$ cat src/rtl/fact_pkg.sv
// Shared definitions for the sequential factorial block: FSM state
// encoding and the default operand/result widths.
package fact_pkg;

   localparam int unsigned IN_W_DEF  = 8;
   localparam int unsigned OUT_W_DEF = 32;

   typedef enum logic [1:0] {
      IDLE = 2'd0,
      CALC = 2'd1,
      DONE = 2'd2
   } state_t;

endpackage

$ cat src/rtl/fact_mul.sv
// Combinational OUT_W x IN_W multiplier. The product is formed at full
// OUT_W+IN_W width; the low OUT_W bits are returned and any set bit
// above them is reported on ovf.
module fact_mul #(
   parameter int unsigned IN_W  = 8,
   parameter int unsigned OUT_W = 32
)(
   input  logic [OUT_W-1:0] a,
   input  logic [IN_W-1:0]  b,
   output logic [OUT_W-1:0] p,
   output logic             ovf
);

   logic [OUT_W+IN_W-1:0] full;

   // full-width product, then split into kept bits and overflow indication
   always_comb begin
      full = {{IN_W{1'b0}}, a} * {{OUT_W{1'b0}}, b};
      p    = full[OUT_W-1:0];
      ovf  = |full[OUT_W+IN_W-1:OUT_W];
   end

endmodule

$ cat src/rtl/seq_factorial.sv
// Sequential factorial: one multiply per cycle, acc <= acc*cnt,
// cnt counting down from the captured operand to 2.
// Optional build macro FACT_SAT_EN: on overflow the result saturates to
// all-ones instead of carrying the truncated product chain.
module seq_factorial
   import fact_pkg::*;
#(
   parameter int unsigned IN_W  = IN_W_DEF,
   parameter int unsigned OUT_W = OUT_W_DEF
)(
   input  logic             clk,
   input  logic             rst,
   input  logic             start,
   input  logic [IN_W-1:0]  num,
   output logic             busy,
   output logic             done,
   output logic [OUT_W-1:0] result,
   output logic             overflow
);

   state_t           state;
   logic [OUT_W-1:0] acc;
   logic [IN_W-1:0]  cnt;
   logic             ovf_sticky;

   logic [IN_W-1:0]  mul_b;
   logic [OUT_W-1:0] prod;
   logic             prod_ovf;
   logic             sticky_n;

   // Operands 0 and 1 take a single CALC pass multiplying by 1, which
   // yields result 1 with the required one-cycle latency.
   always_comb begin
      mul_b    = (cnt < IN_W'(2)) ? IN_W'(1) : cnt;
      sticky_n = ovf_sticky | prod_ovf;
   end

   fact_mul #(
      .IN_W  (IN_W),
      .OUT_W (OUT_W)
   ) u_mul (
      .a   (acc),
      .b   (mul_b),
      .p   (prod),
      .ovf (prod_ovf)
   );

   // control FSM with registered busy/done/result/overflow
   always_ff @(posedge clk or posedge rst) begin
      if (rst) begin
         state      <= IDLE;
         busy       <= 1'b0;
         done       <= 1'b0;
         result     <= '0;
         overflow   <= 1'b0;
         acc        <= '0;
         cnt        <= '0;
         ovf_sticky <= 1'b0;
      end else begin
         case (state)
            IDLE: begin
               done <= 1'b0;
               if (start) begin
                  acc        <= OUT_W'(1);
                  cnt        <= num;
                  busy       <= 1'b1;
                  overflow   <= 1'b0;
                  ovf_sticky <= 1'b0;
                  state      <= CALC;
               end
            end
            CALC: begin
               acc        <= prod;
               cnt        <= cnt - IN_W'(1);
               ovf_sticky <= sticky_n;
               if (cnt <= IN_W'(2)) begin
                  busy     <= 1'b0;
                  done     <= 1'b1;
                  overflow <= sticky_n;
`ifdef FACT_SAT_EN
                  result   <= sticky_n ? '1 : prod;
`else
                  result   <= prod;
`endif
                  state    <= DONE;
               end
            end
            DONE: begin
               done  <= 1'b0;
               state <= IDLE;
            end
            default: begin
               busy  <= 1'b0;
               done  <= 1'b0;
               state <= IDLE;
            end
         endcase
      end
   end

endmodule

$ cat config.mk
export PLATFORM = ihp-sg13g2
export DESIGN_NAME = seq_factorial
export DESIGN_NICKNAME = d
export VERILOG_FILES = /design/src/rtl/fact_pkg.sv /design/src/rtl/fact_mul.sv /design/src/rtl/seq_factorial.sv
export SDC_FILE = /design/constraint.sdc
export NUM_CORES = 1
export LEC_CHECK = 0
export BUFFER_PORTS_ARGS = -buffer_cell sg13g2_buf_2
export CAP_MARGIN = 20
export CELL_PAD_IN_SITES_DETAIL_PLACEMENT = 0
export CELL_PAD_IN_SITES_GLOBAL_PLACEMENT = 1
export CORE_MARGIN = 25
export CORE_UTILIZATION = 25
export DETAILED_ROUTE_END_ITERATION = 8
export PLACE_DENSITY = 0.49
export REMOVE_ABC_BUFFERS = 1
export SLEW_MARGIN = 40
export SYNTH_ARGS = -nofsm -noshare
export SYNTH_HDL_FRONTEND = slang
export SYNTH_SLANG_ARGS = --single-unit
$ cat constraint.sdc
create_clock -name clk -period 4.5 [get_ports clk]
set_input_delay 0 -clock clk [delete_from_list [all_inputs] [get_ports clk]]
set_output_delay 0 -clock clk [all_outputs]
set_load 0.02 [all_outputs]
==> summary.md, run 1 <==
| Metric | Value |
|---|---|
| Outcome | `finished, violations left` |
| Failing checks | `fanout limit` |
| Die X | `378 um` |
| Complex-gate fraction of the synthesized area | `0.211` |
| Root buffer cell | `buf_16` |
| Post-synthesis register bit count | `78` |
| Sequential share of the synthesized area | `0.142` |
| GRT busiest layer | `Metal2` |
| Cell repeated most along the worst path | `buf_2` |
| Vias | `15.8k` |
| Area delta synth->final | `4.10%` |
| Synth Area per Inst | `11.1 sq um` |
| Xor and xnor area share after synthesis | `0.207` |
| Initial DRC Count | `813` |
| Area fraction in and, or, nand and nor cells after synthesis | `0.330` |
| CTS buffer count | `17` |
| Clk_skew | `0.0152 ns` |
| GR Util Metal4 | `0.000588` |
| Tcrit/Tclk final | `0.930` |
| Share of layout cells above drive strength 1 | `0.0513` |
| Fill count | `7614` |
| Sink Count | `78` |
| Worst hold slack | `0.0725 ns` |
| DP Cell Count | `2419` |
| Setup crit start kind | `register` |
| IO buf count | `45` |
| Hold Path Class | `input pin to register` |
| Via density | `6.35` |
| DP HPWL | `58.5 mm` |
| First-pass GRT wire length | `106 mm` |
| Later-pin clock latency in the skew report | `0.25 ns` |
| Antenna violations before repair | `0` |
| Largest net degree at the start of global routing | `17` |
| Pre-Repair DR Iteration Count | `5` |
| Relative slew margins | `0.771` |
| Largest family of logic cells by synthesized area | `simple AND/OR/NAND/NOR gates` |
| Final cell count without fillers | `2493` |
| Metal3 GRT Util | `0.110` |
| Metal2 Usage GRT | `0.147` |
| Final setup fails | `0` |
| Final hold violations | `0` |
| Final setup margin | `0.314 ns` |
| CP max stage cell | `dfrbpq_2` |
| Syn Inst Count | `2425` |
| Pin slew with the least headroom to its limit | `0.574 ns` |
| Total Wirelength | `70.9 mm` |
| Row Count | `86` |
| Post-route ant nets | `0` |
| Die Height | `378 um` |
| Final Critical Period | `4.19 ns` |
| Initial Util | `0.253` |
| Max incr delay on CP | `0.25 ns` |
| CTS tree | `done` |
| Setup CP Type | `register to register` |
| Vias in the first global route | `15.3k` |
| Unique masters post-synth | `37` |
| # diodes | `0` |
| Clk pin slew, worst setup/hold paths | `0.03 ns` |
| Post-DP Area | `26700 sq um` |
| Peak Freq | `0.239 GHz` |
| Main synth FF type | `dfrbpq_1` |
| Critical Path Sink Type | `register` |
| CORE AREA | `106000 sq um` |
| Max-fanout violation count | `1` |
| Setup WS pre-CTS | `-0.0476 ns` |
| Total congestion overflow | `0` |
| IO Count | `46` |
| Worst r2r src | `cnt[7]$_DFFE_PP0P_` |
| Crit path from | `cnt[7]$_DFFE_PP0P_` |
| GPL Wtd Cong | `0.474` |
| Tap cells | `0` |
| DRC violations left | `0` |
| WP data required | `4.63 ns` |
| Syn Std Cell Area | `26900 sq um` |
| Hold_sp | `num[1]` |
| Final nets | `2504` |
| Final Instance Area | `28000 sq um` |
| Wirelength per Cell | `28.4 um` |
| GRT Overall Usage | `0.0636` |
| Yosys warning total | `1` |
| Max-cap viol count | `0` |
| Die ar. | `143000 sq um` |
| CTS H-tree depth | `4` |
| Worst-path fanout max | `8` |
| Longest Clk Path Bufs | `2` |
| Final count of pins violating max slew | `0` |
| Crit path DAT | `4.31 ns` |
| Mux share of post-synthesis cell area | `0.0148` |
==> sequential cells by signal, indices dropped and copies added, names as in the netlist <==
signal and cells:
ovf_sticky 1, state 2, done 1, result 32, busy 1, cnt 8
overflow 1, acc 32
==> synth_stat cells (63+ instances only) <==
cell type	instances	share of area
xnor2_1	273	0.15
nand2_1	414	0.11
or2_1	93	0.031
xor2_1	111	0.060
o21ai_1	271	0.091
buf_1	208	0.056
nor2_1	153	0.041
nand4_1	67	0.027
a21oi_1	137	0.046
a22oi_1	65	0.026
dfrbpq_1	78	0.14
and2_1	99	0.033
nand3_1	63	0.021
inv_1	63	0.013
==> worst max-delay path: cells and delay by family (launching register included) <==
kind / cells / cell delay (ns)
mux: 1 / 0.17
xor+xnor: 1 / 0.11
buf+inv: 10 / 1.21
flops: 1 / 0.25
simple gates: 6 / 0.82
compound gates: 13 / 1.51
==> metrics by stage <==
stage / util / TNS, ns
floorplan: - / 0
global placement: 0.251 / -0.0223
detailed placement: 0.251 / -0.0476
CTS: 0.259 / 0
global route: 0.263 / -0.00860
finish: 0.263 / 0
==> layout make-up <==
type	count	area (sq um)	area share
repair buffers	316	2500	0.0891
flip-flops and latches	78	3820	0.136
inverters	64	350	0.0125
clock buffers	17	771	0.0275
clock inverters	2	10.9	0.000388
multi-input cells	2016	20600	0.734
==> layout by cell type, fill, tap and decap left out, types with 2 or more instances in the layout <==
master / synthesis / final
xor2_1: 111 / 111
a21oi_1: 137 / 134
o21ai_1: 271 / 271
nand4_1: 67 / 67
a21o_1: 53 / 52
inv_1: 63 / 65
or2_1: 93 / 93
nor3_1: 28 / 26
buf_2: 35 / 83
a221oi_1: 39 / 39
and4_1: 7 / 7
nand2_1: 414 / 414
buf_16: 1 / 17
xnor2_1: 273 / 273
nor2_1: 153 / 153
nor2_2: 2 / 2
dfrbpq_1: 78 / 76
dlygate4sd3_1: 0 / 2
and3_1: 22 / 22
a21oi_2: 2 / 5
buf_4: 21 / 5
nand3b_1: 11 / 11
or4_1: 2 / 2
or3_1: 13 / 13
nor2b_1: 18 / 18
nand3_1: 63 / 63
nor3_2: 2 / 4
buf_1: 208 / 226
nand2b_1: 32 / 32
a22oi_1: 65 / 65
dfrbpq_2: 0 / 2
nor4_1: 10 / 9
and2_1: 99 / 99
nor4_2: 5 / 6
mux2_1: 22 / 22
==> what timing repair did <==
action / CTS / global route
setup buffers: 2 / 51
hold buffers: 2 / 0
endpoints found under the hold margin: 2 / 0
resized for setup: 0 / 28
setup endpoints to repair: 1 / 6
pin swaps: 1 / 40
==> routing by layer <==
layer   wire length, um  share of wire
Metal5               27        0.00038
Metal4             1470          0.021
Metal3            33500           0.47
Metal2            35900           0.51
==> kinds of logic (layout without fill, tap and decap cells) <==
kind of cell / after synthesis / in the layout
AO/OA/AOI/OAI: 567 / 567
XOR/XNOR: 384 / 384
buffers and inverters: 331 / 399
flip-flops: 78 / 78
multiplexers: 22 / 22
AND/OR/NAND/NOR: 1043 / 1043
==> path summary, 6_finish.rpt <==
path	end	slack (ns)	cells past startpoint
max in group asynchronous	result[31]$_DFFE_PP0P_	3.29	6
min in group asynchronous	acc[16]$_DFFE_PP0P_	0.18	2
worst max-delay path	overflow$_DFFE_PP0P_	0.31	31
worst min register to register	result[25]$_DFFE_PP0P_	0.28	2
worst min-delay path	cnt[1]$_DFFE_PP0P_	0.07	4
worst max register to register	overflow$_DFFE_PP0P_	0.31	31
Power of run 1 is not shown: default switching activity piles up to over one toggle a cycle in this logic, so the estimate is an artifact.
==> inputs of run 2 (changes only) <==
--- a/config.mk
+++ b/config.mk
@@ -17,4 +17,5 @@
 export SLEW_MARGIN = 40
 export SYNTH_ARGS = -nofsm -noshare
 export SYNTH_HDL_FRONTEND = slang
+export SYNTH_HIERARCHICAL = 1
 export SYNTH_SLANG_ARGS = --single-unit
==> run 2 against run 1 <==
Against the previous run: synthesized cell count shrank 11%; worst setup slack lost 0.12 ns; sequential share of layout area grew 0.29 points; clock skew shrank 0.0076 ns; the flow still finishes with violations (fanout limit); register-to-register slack lost 0.12 ns; synthesized area shrank 4.5%; critical endpoint unchanged; cell area shrank 2.2%; first-iteration DRC count shrank 38%; highest routed layer unchanged.
==> summary.md, run 2 <==
| Metric | Value |
|---|---|
| Area delta synth->final | `6.60%` |
| Reg2Reg Setup Slack | `0.20 ns` |
| Multi-input gate area | `19000 sq um` |
| Setup WS pre-CTS | `-0.118 ns` |
| Worst-path fanout max | `8` |
| Final setup margin | `0.197 ns` |
| Yosys warning total | `4` |
| Most frequent cells in the layout | `nand2_1, xnor2_1, buf_1` |
| Sequential share of the synthesized area | `0.149` |
| Max-cap viol count | `0` |
| Share of layout cells above drive strength 1 | `0.0756` |
| Max-fanout violation count | `1` |
| GRT busiest layer | `Metal2` |
| Metal3 GRT Util | `0.103` |
| Commonest non-fill, non-tap cell in the layout | `nand2_1` |
| Tap cells | `0` |
| WP buf/inv | `8` |
| # diodes | `0` |
| Die ar. | `137000 sq um` |
| Tcrit/Tclk final | `0.956` |
| Longest Clk Path Bufs | `2` |
| Worst r2r src | `cnt[7]$_DFFE_PP0P_` |
| Crit path from | `cnt[7]$_DFFE_PP0P_` |
| Outcome | `finished, violations left` |
| Pin slew with the least headroom to its limit | `0.541 ns` |
| Main synth FF type | `dfrbpq_1` |
| WP data required | `4.61 ns` |
| Antenna violations before repair | `0` |
| R2r worst-path depth | `37` |
| Final hold violations | `0` |
| CTS H-tree depth | `4` |
| Unrepaired setup endpoints after global routing | `yes` |
| Top post-synthesis cells by area | `xnor2_1, dfrbpq_1, nand2_1, o21ai_1, xor2_1` |
| DP HPWL | `50.9 mm` |
| Total Wirelength | `61.1 mm` |
| Later-pin clock latency in the skew report | `0.24 ns` |
| First-pass GRT wire length | `92.3 mm` |
| CTS buffer count | `17` |
| Hold Buf Count CTS | `0` |
| CP top delay family | `compound AO/OA/AOI/OAI gates` |
| CORE AREA | `102000 sq um` |
| Hold_sp | `num[1]` |
| Post-synth top cells | `nand2_1, xnor2_1, o21ai_1` |
| DRC violations left | `0` |
| Die Height | `371 um` |
| Most common cell in the netlist | `nand2_1` |
| Unique masters post-synth | `39` |
| Crit path DAT | `4.41 ns` |
| Fill count | `7290` |
| Metal2 Usage GRT | `0.126` |
| Hold Path Class | `input pin to register` |
| Row Count | `84` |
| CP max stage cell | `xor2_1` |
| Initial DRC Count | `507` |
| Post-synth top area share | `0.166` |
| Pre-Repair DR Iteration Count | `5` |
| Hold EP | `cnt[1]$_DFFE_PP0P_` |
| CTS tree | `done` |
| Reg2Reg Capture Point | `overflow$_DFFE_PP0P_` |
| Vias | `14.2k` |
| Wirelength per Cell | `25.5 um` |
| Post-route ant nets | `0` |
| Setup CP Type | `register to register` |
| Final nets | `2404` |
| Relative slew margins | `0.784` |
| GPL Wtd Cong | `0.482` |
| GRT Overall Usage | `0.0570` |
| Via density | `5.95` |
| Synth Area per Inst | `11.9 sq um` |
| Total congestion overflow | `0` |
| Max incr delay on CP | `0.20 ns` |
| Synth area leader | `xnor2_1` |
| Final Critical Period | `4.30 ns` |
| IO Count | `46` |
| Initial Util | `0.253` |
| GR Util Metal4 | `0.00138` |
| Clk pin slew, worst setup/hold paths | `0.03 ns` |
| Peak Freq | `0.232 GHz` |
| Die X | `371 um` |
| Final setup fails | `0` |
| Syn Inst Count | `2167` |
| Top flop regs | `acc: 32 flops, result: 32 flops, cnt: 8 flops` |
| Setup crit start kind | `register` |
| Worst hold stages | `3` |
| Setup tns final | `0 ns` |
| Failing checks | `fanout limit` |
| Cell repeated most along the worst path | `o21ai_1` |
| Root buffer cell | `buf_16` |
| Critical Path Sink Type | `register` |
| Sink Count | `78` |
| Vias in the first global route | `14.2k` |
| Final count of pins violating max slew | `0` |
| Seq. cell area | `3820 sq um` |
| Largest net degree at the start of global routing | `17` |
| Syn Std Cell Area | `25700 sq um` |
| IO buf count | `45` |
| Post-synthesis register bit count | `78` |
| Clk_skew | `0.00766 ns` |
run 2: cell count changes after synthesis, moves of 28 or more:
cell / change
nand2_1: -66
buf_1: -101
a22oi_1: +28
o21ai_1: -56
or2_1: -32
nand4_1: -39
nor2_1: -40
run 2: routing by layer:
metal   wire, um  vias to the layer above  share of wire
Metal1         -                     7636              -
Metal2     30600                     6458           0.50
Metal3     29700                      149           0.49
Metal4       738                        4          0.012
Metal5        29                        -        0.00047
run 2: area by class of cell:
class                   count  share of cell area
multi-input cells        1805               0.694
flip-flops and latches     78               0.139
repair buffers            409               0.122
clock buffers              17              0.0281
inverters                  82              0.0163
clock inverters             2            0.000397
run 2: worst max path at each step:
stage | end | slack [ns] | depth (start not counted)
2_1_floorplan | overflow$_DFFE_PP0P_ | -0.84 | 29
3_3_place_gp | overflow$_DFFE_PP0P_ | -0.06 | 30
3_5_place_dp | overflow$_DFFE_PP0P_ | -0.12 | 32
4_1_cts | overflow$_DFFE_PP0P_ | 0.002 | 34
5_1_grt | overflow$_DFFE_PP0P_ | -0.26 | 36
6_report | overflow$_DFFE_PP0P_ | 0.20 | 37
run 2: kinds of logic (layout without fill, tap and decap cells):
family | Yosys count | count (layout) | share of synthesized area
muxes | 42 | 42 | 0.0299
and+or+nand+nor | 843 | 843 | 0.275
xor gates and xnor gates | 426 | 426 | 0.240
DFF | 78 | 78 | 0.149
buffers and inverters | 284 | 510 | 0.115
AOI/OAI and AO/OA | 494 | 494 | 0.191
run 2: worst reg2reg max path: cells and delay by family (launching register included):
kind            cells  stage delay, ns
flops               1            0.18
compound gates     17            1.64
mux                 1            0.11
simple gates        8            0.81
buf+inv             8            0.90
xor+xnor            3            0.53
run 2: through the flow:
step	hold slack [ns]	instance area (sq um)	instances	util
4_1_cts	0.0101	26900	2348	0.264
6_report	0.0156	27400	2393	0.270
3_3_place_gp	0.259	26000	2325	0.256
3_5_place_dp	0.261	26000	2325	0.256
2_1_floorplan	0.127	23200	1965	-
5_1_grt	0.0199	27400	2393	0.270
run 2: repair_timing:
action                                  4_1_cts  5_1_grt
setup buffers                                 4       47
resized for setup                             2       48
endpoints found under the setup margin        2        3
pin swaps                                     5       70
hold endpoints to repair                      0        0
Power of run 2 is left out for the same reason.
